$ cat src/rtl/puf_host_link_if.sv
// Host-side request/response bundle for puf_host_link: one challenge in, one
// response frame plus status out.
interface puf_host_link_if #(
   parameter int REG_BIT_SIZE = 8,
   parameter int DEBUG_MOD    = 133
);
   logic                    req_valid;
   logic                    req_ready;
   logic [REG_BIT_SIZE-1:0] req_chal;
   logic                    req_mode;
   logic                    rsp_valid;
   logic [DEBUG_MOD-1:0]    rsp_data;
   logic                    rsp_err;

   modport master (
      output req_valid, req_chal, req_mode,
      input  req_ready, rsp_valid, rsp_data, rsp_err
   );

   modport slave (
      input  req_valid, req_chal, req_mode,
      output req_ready, rsp_valid, rsp_data, rsp_err
   );
endinterface

$ cat src/rtl/puf_host_link.sv
// Host-side driver for the puf_soc_top serial link: sends a challenge LSB-first,
// then collects the response frame LSB-first into one parallel word.
module puf_host_link #(
   parameter int REG_BIT_SIZE = 8,
   parameter int NORM_MOD     = 34,
   parameter int DEBUG_MOD    = 133,
   parameter int TIMEOUT      = 1024
) (
   input  logic           clk,
   input  logic           rst_n,
   puf_host_link_if.slave host,
   output logic           o_busy,
   output logic           o_start,
   output logic           o_op_mode,
   input  logic           i_soc_rx_ready,
   output logic           o_soc_rx_valid,
   output logic           o_soc_rx_data,
   output logic           o_soc_tx_ready,
   input  logic           i_soc_tx_valid,
   input  logic           i_soc_tx_data
);
   localparam int IDX_W = $clog2(DEBUG_MOD + 1);
   localparam int TMO_W = $clog2(TIMEOUT + 1);
   localparam logic [IDX_W-1:0] SEND_LAST = IDX_W'(REG_BIT_SIZE - 1);
   localparam logic [IDX_W-1:0] NORM_LAST = IDX_W'(NORM_MOD - 1);
   localparam logic [IDX_W-1:0] DBG_LAST  = IDX_W'(DEBUG_MOD - 1);
   localparam logic [TMO_W-1:0] TMO_MAX   = TMO_W'(TIMEOUT);

   typedef enum logic [2:0] {
      ST_IDLE  = 3'd0,
      ST_START = 3'd1,
      ST_SEND  = 3'd2,
      ST_RECV  = 3'd3,
      ST_DONE  = 3'd4
   } state_e;

   state_e                  state_q, state_d;
   logic [REG_BIT_SIZE-1:0] chal_q, chal_d;
   logic                    mode_q, mode_d;
   logic [IDX_W-1:0]        idx_q, idx_d;
   logic [TMO_W-1:0]        tmo_q, tmo_d, tmo_inc;
   logic                    err_q, err_d;
   logic [DEBUG_MOD-1:0]    rsp_data_q, rsp_data_d;
   logic                    req_ready_q, req_ready_d;
   logic                    busy_q, busy_d;
   logic                    start_q, start_d;
   logic                    op_mode_q, op_mode_d;
   logic                    rx_valid_q, rx_valid_d;
   logic                    rx_data_q, rx_data_d;
   logic                    tx_ready_q, tx_ready_d;
   logic                    rsp_valid_q, rsp_valid_d;
   logic                    rsp_err_q, rsp_err_d;

   // Next-state, datapath and registered-output decode.
   always_comb begin
      state_d    = state_q;
      chal_d     = chal_q;
      mode_d     = mode_q;
      idx_d      = idx_q;
      tmo_d      = tmo_q;
      err_d      = err_q;
      rsp_data_d = rsp_data_q;
      tmo_inc    = (tmo_q == TMO_MAX) ? tmo_q : tmo_q + TMO_W'(1);

      case (state_q)
         ST_IDLE: begin
            if (host.req_valid && req_ready_q) begin
               chal_d     = host.req_chal;
               mode_d     = host.req_mode;
               idx_d      = '0;
               tmo_d      = '0;
               err_d      = 1'b0;
               rsp_data_d = '0;
               state_d    = ST_START;
            end else begin
               state_d = ST_IDLE;
            end
         end
         ST_START: begin
            state_d = ST_SEND;
         end
         ST_SEND: begin
            // The challenge is kept as a shift register so bit 0 is always the one on the wire.
            if (rx_valid_q && i_soc_rx_ready) begin
               chal_d = chal_q >> 1;
               tmo_d  = '0;
               if (idx_q == SEND_LAST) begin
                  idx_d   = '0;
                  state_d = ST_RECV;
               end else begin
                  idx_d = idx_q + IDX_W'(1);
               end
            end else begin
               tmo_d = tmo_inc;
               if (tmo_inc == TMO_MAX) begin
                  err_d   = 1'b1;
                  state_d = ST_DONE;
               end else begin
                  state_d = ST_SEND;
               end
            end
         end
         ST_RECV: begin
            if (tx_ready_q && i_soc_tx_valid) begin
               rsp_data_d = rsp_data_q | (DEBUG_MOD'(i_soc_tx_data) << idx_q);
               tmo_d      = '0;
               idx_d      = idx_q + IDX_W'(1);
               if (idx_q == (mode_q ? DBG_LAST : NORM_LAST)) begin
                  state_d = ST_DONE;
               end else begin
                  state_d = ST_RECV;
               end
            end else begin
               tmo_d = tmo_inc;
               if (tmo_inc == TMO_MAX) begin
                  err_d   = 1'b1;
                  state_d = ST_DONE;
               end else begin
                  state_d = ST_RECV;
               end
            end
         end
         ST_DONE: begin
            state_d = ST_IDLE;
         end
         default: begin
            state_d = ST_IDLE;
         end
      endcase

      req_ready_d = (state_d == ST_IDLE);
      busy_d      = (state_d != ST_IDLE);
      start_d     = (state_d == ST_START);
      op_mode_d   = ((state_d == ST_START) || (state_d == ST_SEND) || (state_d == ST_RECV))
                    ? mode_d : 1'b0;
      rx_valid_d  = (state_d == ST_SEND);
      rx_data_d   = (state_d == ST_SEND) ? chal_d[0] : 1'b0;
      tx_ready_d  = (state_d == ST_RECV);
      rsp_valid_d = (state_d == ST_DONE);
      rsp_err_d   = (state_d == ST_DONE) && err_d;
   end

   // State, datapath and output registers.
   always_ff @(posedge clk or negedge rst_n) begin
      if (!rst_n) begin
         state_q     <= ST_IDLE;
         chal_q      <= '0;
         mode_q      <= 1'b0;
         idx_q       <= '0;
         tmo_q       <= '0;
         err_q       <= 1'b0;
         rsp_data_q  <= '0;
         req_ready_q <= 1'b1;
         busy_q      <= 1'b0;
         start_q     <= 1'b0;
         op_mode_q   <= 1'b0;
         rx_valid_q  <= 1'b0;
         rx_data_q   <= 1'b0;
         tx_ready_q  <= 1'b0;
         rsp_valid_q <= 1'b0;
         rsp_err_q   <= 1'b0;
      end else begin
         state_q     <= state_d;
         chal_q      <= chal_d;
         mode_q      <= mode_d;
         idx_q       <= idx_d;
         tmo_q       <= tmo_d;
         err_q       <= err_d;
         rsp_data_q  <= rsp_data_d;
         req_ready_q <= req_ready_d;
         busy_q      <= busy_d;
         start_q     <= start_d;
         op_mode_q   <= op_mode_d;
         rx_valid_q  <= rx_valid_d;
         rx_data_q   <= rx_data_d;
         tx_ready_q  <= tx_ready_d;
         rsp_valid_q <= rsp_valid_d;
         rsp_err_q   <= rsp_err_d;
      end
   end

   assign host.req_ready = req_ready_q;
   assign host.rsp_valid = rsp_valid_q;
   assign host.rsp_data  = rsp_data_q;
   assign host.rsp_err   = rsp_err_q;
   assign o_busy         = busy_q;
   assign o_start        = start_q;
   assign o_op_mode      = op_mode_q;
   assign o_soc_rx_valid = rx_valid_q;
   assign o_soc_rx_data  = rx_data_q;
   assign o_soc_tx_ready = tx_ready_q;
endmodule

$ cat src/flat_wrapper.sv
// flat-port wrapper written by rule: the top's interface ports become plain ports
module puf_host_link_flat 
#(
   parameter int REG_BIT_SIZE = 8,
   parameter int NORM_MOD     = 34,
   parameter int DEBUG_MOD    = 133,
   parameter int TIMEOUT      = 1024
)
  (clk, rst_n, o_busy, o_start, o_op_mode, i_soc_rx_ready, o_soc_rx_valid, o_soc_rx_data, o_soc_tx_ready, i_soc_tx_valid, i_soc_tx_data, host_req_valid, host_req_chal, host_req_mode, host_req_ready, host_rsp_valid, host_rsp_data, host_rsp_err);
  puf_host_link_if #(.REG_BIT_SIZE(REG_BIT_SIZE), .DEBUG_MOD(DEBUG_MOD)) host_i ();
  input  logic clk;
  input  logic rst_n;
  output logic o_busy;
  output logic o_start;
  output logic o_op_mode;
  input  logic i_soc_rx_ready;
  output logic o_soc_rx_valid;
  output logic o_soc_rx_data;
  output logic o_soc_tx_ready;
  input  logic i_soc_tx_valid;
  input  logic i_soc_tx_data;
  input wire logic [$bits(host_i.req_valid)-1:0] host_req_valid;
  input wire logic [$bits(host_i.req_chal)-1:0] host_req_chal;
  input wire logic [$bits(host_i.req_mode)-1:0] host_req_mode;
  output wire logic [$bits(host_i.req_ready)-1:0] host_req_ready;
  output wire logic [$bits(host_i.rsp_valid)-1:0] host_rsp_valid;
  output wire logic [$bits(host_i.rsp_data)-1:0] host_rsp_data;
  output wire logic [$bits(host_i.rsp_err)-1:0] host_rsp_err;
  assign host_i.req_valid = host_req_valid;
  assign host_i.req_chal = host_req_chal;
  assign host_i.req_mode = host_req_mode;
  assign host_req_ready = host_i.req_ready;
  assign host_rsp_valid = host_i.rsp_valid;
  assign host_rsp_data = host_i.rsp_data;
  assign host_rsp_err = host_i.rsp_err;
  puf_host_link #(.REG_BIT_SIZE(REG_BIT_SIZE), .NORM_MOD(NORM_MOD), .DEBUG_MOD(DEBUG_MOD), .TIMEOUT(TIMEOUT)) u_core (.clk(clk), .rst_n(rst_n), .host(host_i), .o_busy(o_busy), .o_start(o_start), .o_op_mode(o_op_mode), .i_soc_rx_ready(i_soc_rx_ready), .o_soc_rx_valid(o_soc_rx_valid), .o_soc_rx_data(o_soc_rx_data), .o_soc_tx_ready(o_soc_tx_ready), .i_soc_tx_valid(i_soc_tx_valid), .i_soc_tx_data(i_soc_tx_data));
endmodule
$ cat config.mk
export PLATFORM = ihp-sg13g2
export DESIGN_NAME = puf_host_link_flat
export DESIGN_NICKNAME = d
export VERILOG_FILES = /design/src/rtl/puf_host_link_if.sv /design/src/rtl/puf_host_link.sv /design/src/flat_wrapper.sv
export SDC_FILE = /design/constraint.sdc
export NUM_CORES = 1
export LEC_CHECK = 0
export ABC_AREA = 1
export CAP_MARGIN = 15
export CORE_MARGIN = 24
export CORE_UTILIZATION = 50
export CTS_CLUSTER_DIAMETER = 30
export CTS_CLUSTER_SIZE = 4
export DETAILED_ROUTE_END_ITERATION = 7
export DONT_BUFFER_PORTS = 1
export GPL_TIMING_DRIVEN = 0
export PLACE_DENSITY = 0.72
export SLEW_MARGIN = 30
export SYNTH_ARGS = -nofsm -noshare
export SYNTH_HDL_FRONTEND = slang
export SYNTH_SLANG_ARGS = --single-unit
$ cat constraint.sdc
create_clock -name clk -period 1.5 [get_ports clk]
set_input_delay 0.3 -clock clk [delete_from_list [all_inputs] [get_ports clk]]
set_output_delay 0.3 -clock clk [all_outputs]
set_load 0.01 [all_outputs]
* After elaboration in Yosys (flattened, before gate mapping) *
Index checks and enable logic that the tools add are counted.

cells by class
  muxes and demuxes = 34
  shifts and indexed selects = 1
  bitwise logic cells = 1
  equality and inequality tests = 14
  $add $sub $neg = 2
  reduce and logical (&&, ||, !) cells = 16

operators with widths
  operator                 number
  $mux W133                2
  $pmux W133 S2            1
  $or A133 B133 Y133       1
  $shl A1 B8 Y133          1
  $mux W8                  7
  $mux W11                 4
  $pmux W11 S3             1
  $pmux W8 S3              1
  $eq A11 B11 Y1 const B   2
  $mux W3                  6
  $pmux W8 S2              1
  $eq A3 B2 Y1 const B     4
  $pmux W3 S4              1
  $add A11 B1 Y11 const B  1
  $mux W1                  9
  $add A8 B1 Y8 const B    1
  $eq A8 B3 Y1 const B     1
  $eq A8 B8 Y1             1
  $eq A3 B1 Y1 const B     2
  $logic_not A3 Y1         2
  $ne A2 B1 Y1 const B     3
  $reduce_and A3 Y1        2
  $reduce_bool A3 Y1       2
  $logic_and A1 B1 Y1      4
  6 further kinds          8

storage, ports and cells
  output and inout port bits = 142
  input bits = 15
  word-level logic and storage cells = 85
  bits in registers = 174

* Depth between registers and ports, before layout *
Gate-level depths: netlist of the first run.

  depth in word-level cells = 10
  mapped depth = 14
  gate-level depth less buffers = 14

* Worst setup path before layout of the first run *
No wires, ideal clock.

  path type = register to register
  from = register u_core.tmo_q[0]
  to = register u_core.req_ready_q (netlist: u_core.host.req_ready)
  path slack = -0.002 ns
  stages on the path, launching flop included = 12
  path buffers = 0
  clock period less this slack = 1.502 ns
  library setup time = 0.123 ns
  arrival time = 1.380 ns
  path through = dfrbpq_1 nand2_2 nor3_2 nand3_1 nor2b_2 nand3_1 and2_1 a21oi_1 nand3_1 a21oi_1 nor2b_2 nand2_1

between the ends
  word-level cells in the longest chain between the ends = 7
  elaborated cells on any way between the ends = 10
  classes of those cells = 1 x add/sub; 2 x eq/ne; 6 x mux; 1 x reduce/logical

RTL lines
  what                                               RTL line                                   text
  start: declaration                                 puf_host_link.sv:41                        logic [TMO_W-1:0] tmo_q, tmo_d, tmo_inc;
  start signal: assignment                           puf_host_link.sv:167                       tmo_q <= tmo_d;
  $add A11 B1 Y11 or $eq A11 B11 Y1 (tied branches)  puf_host_link.sv:63                        tmo_inc = (tmo_q == TMO_MAX) ? tmo_q : tmo_q + TMO_W'(1);
  $mux W11 (*)                                       puf_host_link.sv:63
  $eq A11 B11 Y1 (*)                                 puf_host_link.sv:95, puf_host_link.sv:115
  $mux W3, on equally long branches                  puf_host_link.sv:115, puf_host_link.sv:95
  $mux W3, on equally long branches                  puf_host_link.sv:104, puf_host_link.sv:84
  $pmux W3 S4 (*)                                    puf_host_link.sv:65                        case (state_q)
  $logic_not A3 Y1 (*)                               puf_host_link.sv:131                       req_ready_d = (state_d == ST_IDLE);
  end signal: assignment                             puf_host_link.sv:170                       req_ready_q <= req_ready_d;
  end: declaration                                   puf_host_link.sv:44                        logic req_ready_q, req_ready_d;

Every way passes the cells marked *; elsewhere a longest branch is shown, timed or not.
A chain may end at the register's enable or synchronous reset.

* Worst setup path after layout of the first run *
  from = register u_core.tmo_q[1]
  to = register u_core.rsp_err_q (netlist: u_core.host.rsp_err)

between the ends
  word-level cells in the longest chain between the ends = 8
  elaborated cells on any way between the ends = 15
  classes of those cells = 1 x add/sub; 3 x eq/ne; 10 x mux; 1 x reduce/logical

RTL lines
  what                                               RTL line                                   text
  $add A11 B1 Y11 or $eq A11 B11 Y1 (tied branches)  puf_host_link.sv:63
  $mux W11 (*)                                       puf_host_link.sv:63
  $eq A11 B11 Y1 (*)                                 puf_host_link.sv:95, puf_host_link.sv:115
  $mux W3, on equally long branches                  puf_host_link.sv:115, puf_host_link.sv:95
  $mux W3, on equally long branches                  puf_host_link.sv:104, puf_host_link.sv:84
  $pmux W3 S4                                        puf_host_link.sv:65
  $eq A3 B3 Y1                                       puf_host_link.sv:140                       rsp_err_d = (state_d == ST_DONE) && err_d;
  $logic_and A1 B1 Y1 (*)                            puf_host_link.sv:140
  via u_core.rsp_err_d                               puf_host_link.sv:52                        logic rsp_err_q, rsp_err_d;
  end signal: assignment                             puf_host_link.sv:178                       rsp_err_q <= rsp_err_d;
  end: declaration                                   puf_host_link.sv:52

The timed path passes the listed nets; every way through them passes the cells marked *.

==> results by group, run 1 <==
Worst setup path
  • Stages on the worst setup path: 14
  • CP Max Fanout: 4
  • Setup crit start kind: flip-flop
  • Crit Reg-Reg Endpoint: u_core.host.rsp_err
  • Arr. time, crit path: 1.97 ns
  • Buffers plus inverters on the worst setup path: 5
  • CP top delay family: simple AND/OR/NAND/NOR gates
  • Slowest CP cell: dfrbpq_2
  • Cells along the critical path: nand2_2, nor3_2, buf_1, buf_2, xnor2_1, nand3_1, inv_1, nor2b_2, nand3_1, buf_1, buf_1, nand2_1, a21oi_2, nor2_1
  • R2R cell count: 14
  • Setup crit end kind: flip-flop
  • Critical Path Most Common Cell: buf_1
  • Worst R2R Start: u_core.tmo_q[1]
  • Required time of the critical path: around 1.8 ns
  • Max incr delay on CP: approximately 0.20 ns
  • FF-to-FF setup slack: -0.22 ns
  • Critical path type: flip-flop to flip-flop

Hold path
  • Type of the worst min-delay path: primary input to asynchronous set/reset pin

Clock tree
  • Clk buf depth: 3
  • Clock Latency Late Sink: approximately 0.37 ns
  • Clock transition at the registers of the reported paths: ~0.030 ns
  • Root Driver: buf_8
  • # clock sinks: ~170
  • CTS buffer count: a little under 50
  • CTS H-tree lvls: 5
  • TritonCTS clock tree: done
  • Cts-stage hold buffer count: 0

Synthesis
  • Mean Syn Cell Area: around 17 sq um
  • Netlist cell types: 28
  • Flops & latches, synth: ~170
  • YS warnings: 1
  • Synth cell count leaders: nor2_1 (215), dfrbpq_1 (173), a21oi_1 (143)
  • Mapped Area: 0.0133 sq mm
  • Yosys top cell by area: dfrbpq_1
  • Cells after Synth: a little under 800
  • Area share of the largest cell type after synthesis: 0.636
  • Synth top area cells: dfrbpq_1 (64%), nor2_1 (12%), a21oi_1 (9.7%)
  • Ys flop type: dfrbpq_1
  • Syn nets: 789
  • Most common cell in the netlist: nor2_1
  • Sequential fraction of the synthesis area: 0.636

Drt
  • Initial DRT Pass Iterations: 4
  • Wl on Metal2: ~18 mm
  • Drt drc: 0
  • Via count: roughly 6k
  • DRT iter0 DRCs: about 340
  • WL Metal4: roughly 1.4 mm
  • ANT nets after route: 0
  • Routed len/inst: between 30 and 40 microns
  • Drt total wl: 34.0 mm
  • Routed wl Metal3: roughly 15 mm
  • Via density per instance: between 6 and 7

Timing
  • Tcrit/Tclk final: 1.15
  • Setup violations, final: 19
  • Final worst setup slack: -0.223 ns
  • Min Tclk post-route: 1.72 ns
  • FMAX: about 580 MHz
  • Final Max Slew Viols: 0
  • Tightest Pin Transition: between 0.3 and 0.4 ns
  • Final hold vios: 0
  • Worst clock skew: 0.00517 ns
  • Max-fanout violation count: 1
  • Max_slew headroom: 0.870
  • RSZ-0062 raised after global routing: true

GRT
  • Global-route usage over all layers: 0.0987
  • Metal2 track demand over resource: 0.245
  • Metal3 Usage GRT: 0.155
  • Final global-route overflow total: 0
  • GR peak layer: Metal2
  • Largest net degree at the start of global routing: 174
  • Antenna violations before repair: 0
  • Vias in the first global route: 6047
  • Global-route wire length before repair: 48.9 mm
  • Metal4 Use GR: 0.00480

Power and ir drop
  • Pleak: approximately 0.73 uW
  • Worst vdd ir: roughly 0.0086 V
  • Internal power: 10600 uW
  • Power Dens Cells: approximately 830 mW/mm^2
  • Switching Fraction: 0.212
  • Clk pwr share: 0.348
  • Flop pwr share: 0.529
  • Net Switching: 2870 uW
  • Combinational Power Share: 0.123

Cells and area
  • Design area: between 0.015 and 0.02 sq mm
  • Ant diodes: 0
  • Non-filler instance count after layout: 910
  • Share of layout cells above drive strength 1: 0.181
  • Synth-to-Final Area Change: 22.0%
  • Fin nets: 914
  • Fillers: between 1k and 1.5k

Placed design
  • Placed Cells: 810
  • Final Wtd Congestion: 0.544
  • Cell Area, Placed: ~0.014 sq mm
  • Dpl hpwl: 24.8 mm
  • IO buf count: 0

Floorplan
  • Num rows: between 40 and 50
  • Starting Density: 0.514
  • Die W: 211 microns
  • Well Taps: 0
  • Area of the die: ~0.045 sq mm
  • Die height: around 210 microns
  • Core ar.: around 0.026 sq mm
  • Io pins: ~160

Run
  • Max cap viols: 0

Outcome
  • Status: complete, but fails checks
  • Failing checks: fanout limit, setup timing
## final cells by class
class                   instances  area, sq um  area share
clock buffers                  49         1500      0.0925
flip-flops and latches        173         8490       0.522
plain buffers                  37          432      0.0266
repair buffers                 77         1030      0.0631
multi-input cells             502         4400       0.271
inverters                      59          341      0.0210
clock inverters                13         70.8     0.00435
## worst max-delay path by stage
stage,endpoint,slack [ns],startpoint
floorplan,u_core.host.req_ready,0.02,u_core.tmo_q[0]
global placement,u_core.host.rsp_data[71],-0.37,u_core.host.rsp_valid
detailed placement,u_core.host.rsp_data[114],-0.84,u_core.host.rsp_valid
CTS,u_core.o_busy,-0.13,u_core.tmo_q[0]
global route,u_core.host.req_ready,-0.33,u_core.tmo_q[1]
finish,u_core.host.rsp_err,-0.22,u_core.tmo_q[1]
## worst register-to-register path, stage delays in order, from the launching register on
cell and delay [ns]:
dfrbpq_2 0.20, nand2_2 0.08, nor3_2 0.16, buf_1 0.11, buf_2 0.07, xnor2_1 0.11
nand3_1 0.18, inv_1 0.07, nor2b_2 0.10, nand3_1 0.11, buf_1 0.10, buf_1 0.07
nand2_1 0.05, a21oi_2 0.10, nor2_1 0.07
## cell usage in the layout, fill, tap and decap left out, types with 11 or more instances in the layout
cell / count
nand2_1: 41
buf_8: 50
buf_4: 14
buf_16: 22
nor2_1: 201
o21ai_1: 22
inv_2: 11
a21oi_2: 12
inv_1: 61
dfrbpq_1: 167
nand3_1: 15
a21oi_1: 133
nor2_2: 16
buf_1: 64
buf_2: 13
## routing by layer
layer / part of all wire / vias to the layer above
Metal5: 0 / -
Metal3: 0.43 / 203
Metal4: 0.042 / 0
Metal2: 0.53 / 2913
Metal1: - / 2946
## registers in the layout, indices dropped and copies added (netlist names)
signal,count
u_core.o_soc_tx_ready,1
u_core.tmo_q,11
u_core.o_soc_rx_data,1
u_core.err_q,1
u_core.o_start,1
u_core.host.rsp_data,133
u_core.chal_q,8
u_core.o_op_mode,1
u_core.host.req_ready,1
u_core.o_busy,1
u_core.host.rsp_valid,1
u_core.idx_q,8
u_core.o_soc_rx_valid,1
u_core.mode_q,1
u_core.state_q,2
u_core.host.rsp_err,1
## through the flow
step	utilization	worst slack [ns]	hold WS, ns	setup TNS [ns]	power (uW)
CTS	0.618	-0.129	0.0150	-0.663	13400
global placement	0.515	-0.371	0.290	-39.76	8350
floorplan	-	0.0202	0.277	0	7970
finish	0.628	-0.223	0.0379	-2.54	13500
detailed placement	0.525	-0.842	0.291	-78.96	8480
global route	0.628	-0.329	0.0184	-4.14	13900
## logic make-up (layout without fill, tap and decap cells)
| logic type | Yosys count | after routing | share of synthesized area |
|---|---|---|---|
| buffers and inverters | 99 | 235 | 0.0478 |
| xor gates and xnor gates | 5 | 5 | 0.00545 |
| and+or+nand+nor | 319 | 319 | 0.187 |
| AOI/OAI and AO/OA | 178 | 178 | 0.124 |
| DFF | 173 | 173 | 0.636 |
## repair_timing
| action | CTS | global route |
|---|---|---|
| endpoints found under the setup margin | 158 | 146 |
| setup buffers | 23 | 18 |
| gates resized for setup | 114 | 27 |
| gates cloned | 0 | 0 |
| pin swaps | 19 | 18 |
## power by group through the flow
stage	sequential [uW]	combinational, uW	clock, uW
floorplan	7060	913	0
global placement	7130	1220	0
detailed placement	7150	1330	0
CTS	7090	1570	4710
global route	7170	1820	4920
finish	7140	1670	4690
No activity file was read; power rests on OpenSTA's default activity.
==> inputs of run 2 (changes only) <==
--- a/config.mk
+++ b/config.mk
@@ -5,7 +5,6 @@
 export SDC_FILE = /design/constraint.sdc
 export NUM_CORES = 1
 export LEC_CHECK = 0
-export ABC_AREA = 1
 export CAP_MARGIN = 15
 export CORE_MARGIN = 24
 export CORE_UTILIZATION = 50
@@ -14,6 +13,7 @@
 export DETAILED_ROUTE_END_ITERATION = 7
 export DONT_BUFFER_PORTS = 1
 export GPL_TIMING_DRIVEN = 0
+export MAX_ROUTING_LAYER = Metal4
 export PLACE_DENSITY = 0.72
 export SLEW_MARGIN = 30
 export SYNTH_ARGS = -nofsm -noshare
==> run 2 against run 1 <==
Effect of this change:
- the run ends with fanout limit unresolved
- first-iteration DRC count grew 27%
- sequential cell count is the same
- non-clock buffer count shrank 2
- critical path depth shrank 1
- sequential power shrank 7.3%
- largest cell class unchanged
- utilization shrank 3.3 points
- clock skew grew 0.0097 ns
- clock-buffer cell count is the same
- critical path type unchanged
- final area shrank 5.9%
- hold slack gained 0.0040 ns
- cell count shrank 8.9%
- clock power is essentially flat
==> results by group, run 2 <==
Worst setup path
  • Crit Reg-Reg Endpoint: u_core.host.rsp_data[49]
  • Slowest CP cell: dfrbpq_2
  • Cells along the critical path: buf_8, nor3_2, nand2_2, buf_8, inv_4, nor2_2, nor3_2, buf_2, nand3_1, buf_4, buf_8, buf_8, o21ai_1
  • Setup crit start kind: flip-flop
  • Worst R2R Start: u_core.state_q[0]
  • Required time of the critical path: 1.73 ns (-0.02 ns)
  • R2R cell count: 13 (-1)
  • Arr. time, crit path: 1.69 ns (-0.28 ns)
  • Critical path type: flip-flop to flip-flop
  • CP top delay family: buffers and inverters
  • Buffers plus inverters on the worst setup path: 7 (+2)
  • CP Max Fanout: 8 (+4)
  • Max incr delay on CP: 0.18 ns (-0.02 ns)
  • Setup crit end kind: flip-flop
  • FF-to-FF setup slack: 0.04 ns (+0.26 ns)
  • Critical Path Most Common Cell: buf_8

Floorplan
  • Core ar.: 0.0258 sq mm (-0.59%)
  • Area of the die: 0.0443 sq mm (-0.77%)
  • Well Taps: 0 (unchanged)
  • Starting Density: 0.512 (-0.00210)
  • Die W: 210 microns (-0.39%)
  • Num rows: 42 (unchanged)
  • Die height: 210 microns (-0.39%)
  • Io pins: 157 (unchanged)

Timing
  • Worst Hold Slack: 0.0419 ns (+0.00402 ns)
  • Max_slew headroom: 0.820 (-0.0496)
  • Final Max Slew Viols: 0 (unchanged)
  • Min Tclk post-route: 1.46 ns (-0.258 ns)
  • Final hold vios: 0 (unchanged)
  • Tcrit/Tclk final: 0.976 (-0.172)
  • Worst clock skew: 0.0149 ns (+0.00970 ns)
  • FMAX: 683 MHz (+18%)
  • Tightest Pin Transition: 0.451 ns (+0.124 ns)
  • Setup violations, final: 0 (-19)
  • RSZ-0062 raised after global routing: true
  • Max-fanout violation count: 1 (unchanged)

Synthesis
  • Most common cell in the netlist: nand2_1
  • Syn nets: 726 (-8.0%)
  • Mapped Area: 0.0132 sq mm (-0.99%)
  • Cells after Synth: 711 (-8.1%)
  • Synth top area cells: dfrbpq_1 (64%), o21ai_1 (10%), nand2_1 (9.6%)
  • Flops & latches, synth: 173 (unchanged)
  • Area share of the largest cell type after synthesis: 0.642 (+0.00639)
  • Yosys top cell by area: dfrbpq_1
  • Ys flop type: dfrbpq_1
  • Netlist cell types: 34 (+21%)
  • YS warnings: 1 (unchanged)
  • Mean Syn Cell Area: 18.6 sq um (+7.8%)
  • Sequential fraction of the synthesis area: 0.642 (+0.00639)
  • Synth cell count leaders: nand2_1 (175), dfrbpq_1 (173), o21ai_1 (147)

Drt
  • Drt drc: 0 (unchanged)
  • ANT nets after route: 0 (unchanged)
  • Drt total wl: 30.7 mm (-9.8%)
  • Via density per instance: 6.91 (+3.8%)
  • Via count: 5730 (-5.5%)
  • Routed len/inst: 37.0 microns (-1.0%)
  • Initial DRT Pass Iterations: 4 (unchanged)
  • DRT iter0 DRCs: 434 (+27%)

Clock tree
  • Root Driver: buf_8
  • TritonCTS clock tree: done
  • Clk buf depth: 3 (unchanged)
  • CTS buffer count: 49 (unchanged)
  • CTS H-tree lvls: 5 (unchanged)
  • # clock sinks: 173 (unchanged)
  • Clock Latency Late Sink: 0.38 ns (about the same)
  • Clock transition at the registers of the reported paths: 0.03 ns (about the same)

Placed design
  • Dpl hpwl: 21.8 mm (-12%)
  • IO buf count: 0 (unchanged)
  • Final Wtd Congestion: 0.715 (+31%)

Power and ir drop
  • Power Dens Cells: 821 mW/mm^2 (-1.1%)
  • Worst vdd ir: 0.00772 V (-9.9%)
  • Pleak: 0.767 uW (+5.0%)

Cells and area
  • Ant diodes: 0 (unchanged)
  • Most frequent cells in the layout: nand2_1 (170), dfrbpq_1 (169), o21ai_1 (147)
  • Share of layout cells above drive strength 1: 0.129 (-0.0522)
  • Max FFs per register: 133 (unchanged)
  • Fin nets: 833 (-8.9%)
  • Commonest non-fill, non-tap cell in the layout: nand2_1
  • Final Util: 0.594 (-0.0333)
  • Synth-to-Final Area Change: 16.0%

GRT
  • Antenna violations before repair: 0 (unchanged)
  • Global-route wire length before repair: 44.7 mm (-8.6%)
  • Final global-route overflow total: 0 (unchanged)
  • Largest net degree at the start of global routing: 174 (unchanged)
  • Global-route usage over all layers: 0.125 (+0.0263)
  • Vias in the first global route: 5632 (-6.9%)

Outcome
  • Failing checks: fanout limit
  • Status: complete, but fails checks

Run
  • Max cap viols: 0 (unchanged)

Hold path
  • Type of the worst min-delay path: primary input to asynchronous set/reset pin
[run 2: cell types whose count changed after synthesis, moves of 4 or more]
cell,change
and2_1,+6
inv_1,-51
o21ai_1,+125
nand2_1,+131
nor3_1,-6
nand2b_1,+4
nand4_1,+5
nor2_1,-184
buf_4,+11
a21oi_1,-126
[run 2: kinds of logic after synthesis]
logic type / count (synthesis) / synth area share
simple gates: 285 / 0.176
compound gates: 181 / 0.128
flops: 173 / 0.642
buf+inv: 65 / 0.0455
xor+xnor: 6 / 0.00660
mux: 1 / 0.00138
[run 2: metal layers]
metal	GRT usage	vias up	routed length (microns)
Metal1	-	2773	-
Metal5	-	-	0
Metal2	0.212	2796	15200
Metal4	0.00226	0	961
Metal3	0.153	161	14500
[run 2: how the worst max path moves through the flow]
stage,depth (start not counted),slack [ns],end,from
final,13,0.04,u_core.host.rsp_data[49],u_core.state_q[0]
after CTS,13,0.005,u_core.host.rsp_data[60],u_core.state_q[0]
after detailed placement,11,-0.22,u_core.host.rsp_data[49],host_req_valid
after global routing,13,-0.006,u_core.host.rsp_data[56],u_core.state_q[0]
after global placement,10,-0.03,u_core.host.rsp_data[57],host_req_valid
after floorplan,10,0.22,u_core.host.rsp_data[48],host_req_valid
[run 2: timing repair]
item	in CTS	in global routing
setup buffers	15	9
endpoints found under the hold margin	0	0
endpoints found under the setup margin	65	97
resized for setup	2	29
pin swaps	5	9
hold buffers	0	0
[run 2: area by class of cell]
| type | instances | area, sq um |
|---|---|---|
| inverter | 9 | 54.4 |
| clock inverter | 13 | 70.8 |
| multi-input combinational | 473 | 4150 |
| timing repair buffer | 59 | 497 |
| clock buffer | 49 | 1500 |
| fill | 1261 | 10400 |
| buffer | 53 | 552 |
| sequential | 173 | 8480 |
[run 2: report_power, final]
group          switching, uW  internal [uW]
registers               91.2           6530
logic                    824            413
clock network           1520           3190
total                   2440          10100
[run 2: stage by stage]
stage               std cells  instance area, sq um   TNS, ns  power, uW  setup slack [ns]
floorplan                 711                 13200         0       7470             0.222
global placement          711                 13200    -0.143       7730           -0.0253
detailed placement        746                 13400    -10.47       7840            -0.218
CTS                       823                 15100         0      12500           0.00478
global route              829                 15300  -0.00898      12900          -0.00571
finish                    829                 15300         0      12600            0.0356
==> inputs of run 3 (changes only) <==
--- a/config.mk
+++ b/config.mk
@@ -6,7 +6,6 @@
 export NUM_CORES = 1
 export LEC_CHECK = 0
 export CAP_MARGIN = 15
-export CORE_MARGIN = 24
 export CORE_UTILIZATION = 50
 export CTS_CLUSTER_DIAMETER = 30
 export CTS_CLUSTER_SIZE = 4
@@ -15,6 +14,7 @@
 export GPL_TIMING_DRIVEN = 0
 export MAX_ROUTING_LAYER = Metal4
 export PLACE_DENSITY = 0.72
+export REMOVE_ABC_BUFFERS = 1
 export SLEW_MARGIN = 30
 export SYNTH_ARGS = -nofsm -noshare
 export SYNTH_HDL_FRONTEND = slang
==> run 3 against run 2 <==
Effect of this change:
- the flow finishes with violations (fanout limit, setup timing)
- first-iteration DRC count down 31%
- final area rose by 3.2%
- clock power barely moved
- clock skew down 0.0049 ns
- wire length decreased by 4.2%
- total power grew 0.52%
- sequential cell count unchanged
- utilization is 2.1 points higher
- sequential share of layout area is 1.8 points lower
==> results by group, run 3 (synthesis gave the netlist of run 2 again) <==
Timing
  • Max_slew headroom: 0.866 (+0.0457)
  • Max-fanout violation count: 1 (unchanged)
  • Tcrit/Tclk final: 1.03 (+0.0501)
  • FMAX: 650 MHz (-4.9%)
  • Final Max Slew Viols: 0 (unchanged)
  • Setup violations, final: 16 (+16)
  • Final worst setup slack: -0.0396 ns (-0.0752 ns)
  • Worst clock skew: 0.00996 ns (-0.00492 ns)
  • Setup_tns: -0.285 ns (-0.285 ns)
  • Min Tclk post-route: 1.54 ns (+0.0752 ns)
  • RSZ-0062 raised after global routing: true
  • Final hold vios: 0 (unchanged)
  • Tightest Pin Transition: 0.337 ns (-0.115 ns)

Worst setup path
  • CP Max Fanout: 8 (unchanged)
  • Slowest CP cell: dfrbpq_2
  • Cells along the critical path: nor3_2, buf_2, nand2_2, buf_8, buf_16, inv_8, buf_16, nor2_2, nor3_2, buf_2, nand2_2, buf_8, buf_16, buf_1, o21ai_1
  • Critical Path Most Common Cell: buf_16
  • R2R cell count: 15 (+2)
  • Stages on the worst setup path: 15 (+2)
  • Worst R2R Start: u_core.host.rsp_valid
  • CP top delay family: buffers and inverters
  • CP Launch Point: u_core.host.rsp_valid
  • Setup crit end kind: flip-flop
  • FF-to-FF setup slack: -0.04 ns (-0.08 ns)
  • Arr. time, crit path: 1.79 ns (+0.10 ns)
  • Max incr delay on CP: 0.22 ns (+0.04 ns)
  • Crit Reg-Reg Endpoint: u_core.host.rsp_data[35]
  • Buffers plus inverters on the worst setup path: 9 (+2)
  • Setup crit start kind: flip-flop
  • Required time of the critical path: 1.75 ns (+0.02 ns)
  • Crit path to: u_core.host.rsp_data[35]
  • Critical path type: flip-flop to flip-flop

Clock tree
  • Clk buf depth: 3 (unchanged)
  • Cts-stage hold buffer count: 0 (unchanged)
  • CTS H-tree lvls: 5 (unchanged)
  • # clock sinks: 173 (unchanged)
  • Clock transition at the registers of the reported paths: 0.03 ns (about the same)
  • TritonCTS clock tree: done
  • Clock Latency Late Sink: 0.37 ns (about the same)
  • CTS buffer count: 49 (unchanged)
  • Root Driver: buf_8

Cells and area
  • Fin nets: 828 (-0.60%)
  • Share of layout cells above drive strength 1: 0.169 (+0.0396)
  • Synth-to-Final Area Change: 19.8%
  • Ant diodes: 0 (unchanged)
  • Commonest non-fill, non-tap cell in the layout: dfrbpq_1
  • Fillers: 1190 (-5.6%)
  • Most frequent cells in the layout: dfrbpq_1 (171), nand2_1 (165), o21ai_1 (147)
  • Max FFs per register: 133 (unchanged)

Hold path
  • Type of the worst min-delay path: primary input to flip-flop

Floorplan
  • Die height: 197 microns (-6.2%)
  • Io pins: 157 (unchanged)
  • Area of the die: 0.0390 sq mm (-12%)
  • Starting Density: 0.514 (+0.00152)
  • Num rows: 42 (unchanged)
  • Core ar.: 0.0257 sq mm (-0.30%)
  • Well Taps: 0 (unchanged)
  • Die W: 197 microns (-6.2%)

GRT
  • Antenna violations before repair: 0 (unchanged)
  • Final global-route overflow total: 0 (unchanged)
  • Global-route usage over all layers: 0.138 (+0.0125)
  • Largest net degree at the start of global routing: 174 (unchanged)
  • Vias in the first global route: 5551 (-1.4%)
  • Global-route wire length before repair: 43.7 mm (-2.2%)

Power and ir drop
  • Worst vdd ir: 0.0129 V (+67%)
  • Power Dens Cells: 799 mW/mm^2 (-2.6%)
  • Pleak: 0.750 uW (-2.2%)

Placed design
  • Dpl hpwl: 20.7 mm (-5.2%)
  • DP Worst Slack: -0.966 ns (-0.749 ns)
  • IO buf count: 0 (unchanged)
  • Final Wtd Congestion: 0.643 (-10%)

Drt
  • Via count: 5658 (-1.3%)
  • Drt total wl: 29.4 mm (-4.2%)
  • Via density per instance: 6.87 (-0.66%)
  • Initial DRT Pass Iterations: 4 (unchanged)
  • ANT nets after route: 0 (unchanged)
  • DRT iter0 DRCs: 300 (-31%)
  • Routed len/inst: 35.7 microns (-3.6%)
  • Drt drc: 0 (unchanged)

Outcome
  • Status: complete, but fails checks
  • Failing checks: fanout limit, setup timing

Run
  • Max cap viols: 0 (unchanged)
-- run 3: cell count changes in the layout (fill, tap and decap cells not counted), sizes merged --
cell / delta
buf: -5
-- run 3: timing repair --
action | CTS | global route
pin swaps | 30 | 29
gates cloned | 0 | 0
setup buffers | 37 | 18
gates resized for setup | 83 | 32
setup endpoints to repair | 148 | 146
hold endpoints to repair | 0 | 0
-- run 3: worst register-to-register path: cells and delay by family (launching register included) --
kind,cells,stage delay [ns]
AO/OA/AOI/OAI,1,0.07
buffers and inverters,9,0.73
AND/OR/NAND/NOR,5,0.39
flip-flops,1,0.22
-- run 3: worst min-delay path by stage --
stage | end | cells past startpoint | slack, ns | startpoint
after detailed placement | u_core.chal_q[3] | 2 | 0.28 | u_core.chal_q[3]
after CTS | u_core.mode_q | 2 | 0.03 | host_req_mode
final | u_core.mode_q | 2 | 0.05 | host_req_mode
after floorplan | u_core.chal_q[1] | 2 | 0.27 | u_core.chal_q[1]
after global routing | u_core.host.rsp_data[107] | 2 | 0.04 | i_soc_tx_data
after global placement | u_core.chal_q[2] | 2 | 0.28 | u_core.chal_q[2]
-- run 3: metrics by stage --
stage / std cells / utilization / area, sq um / hold slack [ns] / total power (uW)
after floorplan: 655 / - / 12600 / 0.266 / 7370
after global placement: 655 / 0.493 / 12600 / 0.280 / 7580
after detailed placement: 711 / 0.508 / 13100 / 0.285 / 7710
after CTS: 809 / 0.602 / 15500 / 0.0337 / 12500
after global routing: 824 / 0.616 / 15800 / 0.0423 / 13000
final: 824 / 0.616 / 15800 / 0.0474 / 12600
-- run 3: final cells by class --
class / count / area [sq um] / area share
flip-flops and latches: 173 / 8480 / 0.536
clock buffers: 49 / 1500 / 0.0952
clock inverters: 13 / 70.8 / 0.00448
inverters: 9 / 61.7 / 0.00390
repair buffers: 107 / 1500 / 0.0947
multi-input cells: 473 / 4190 / 0.265
-- run 3: per-layer routing --
metal / global-route usage / vias to the layer above / wire [microns]
Metal4: 0 / 0 / 1050
Metal1: - / 2758 / -
Metal3: 0.153 / 179 / 13000
Metal2: 0.255 / 2721 / 15400
Metal5: - / - / 0
-- run 3: power breakdown --
group	internal [uW]	switching, uW
clock network	3190	1490
registers	6530	141
logic	491	792
total	10200	2430
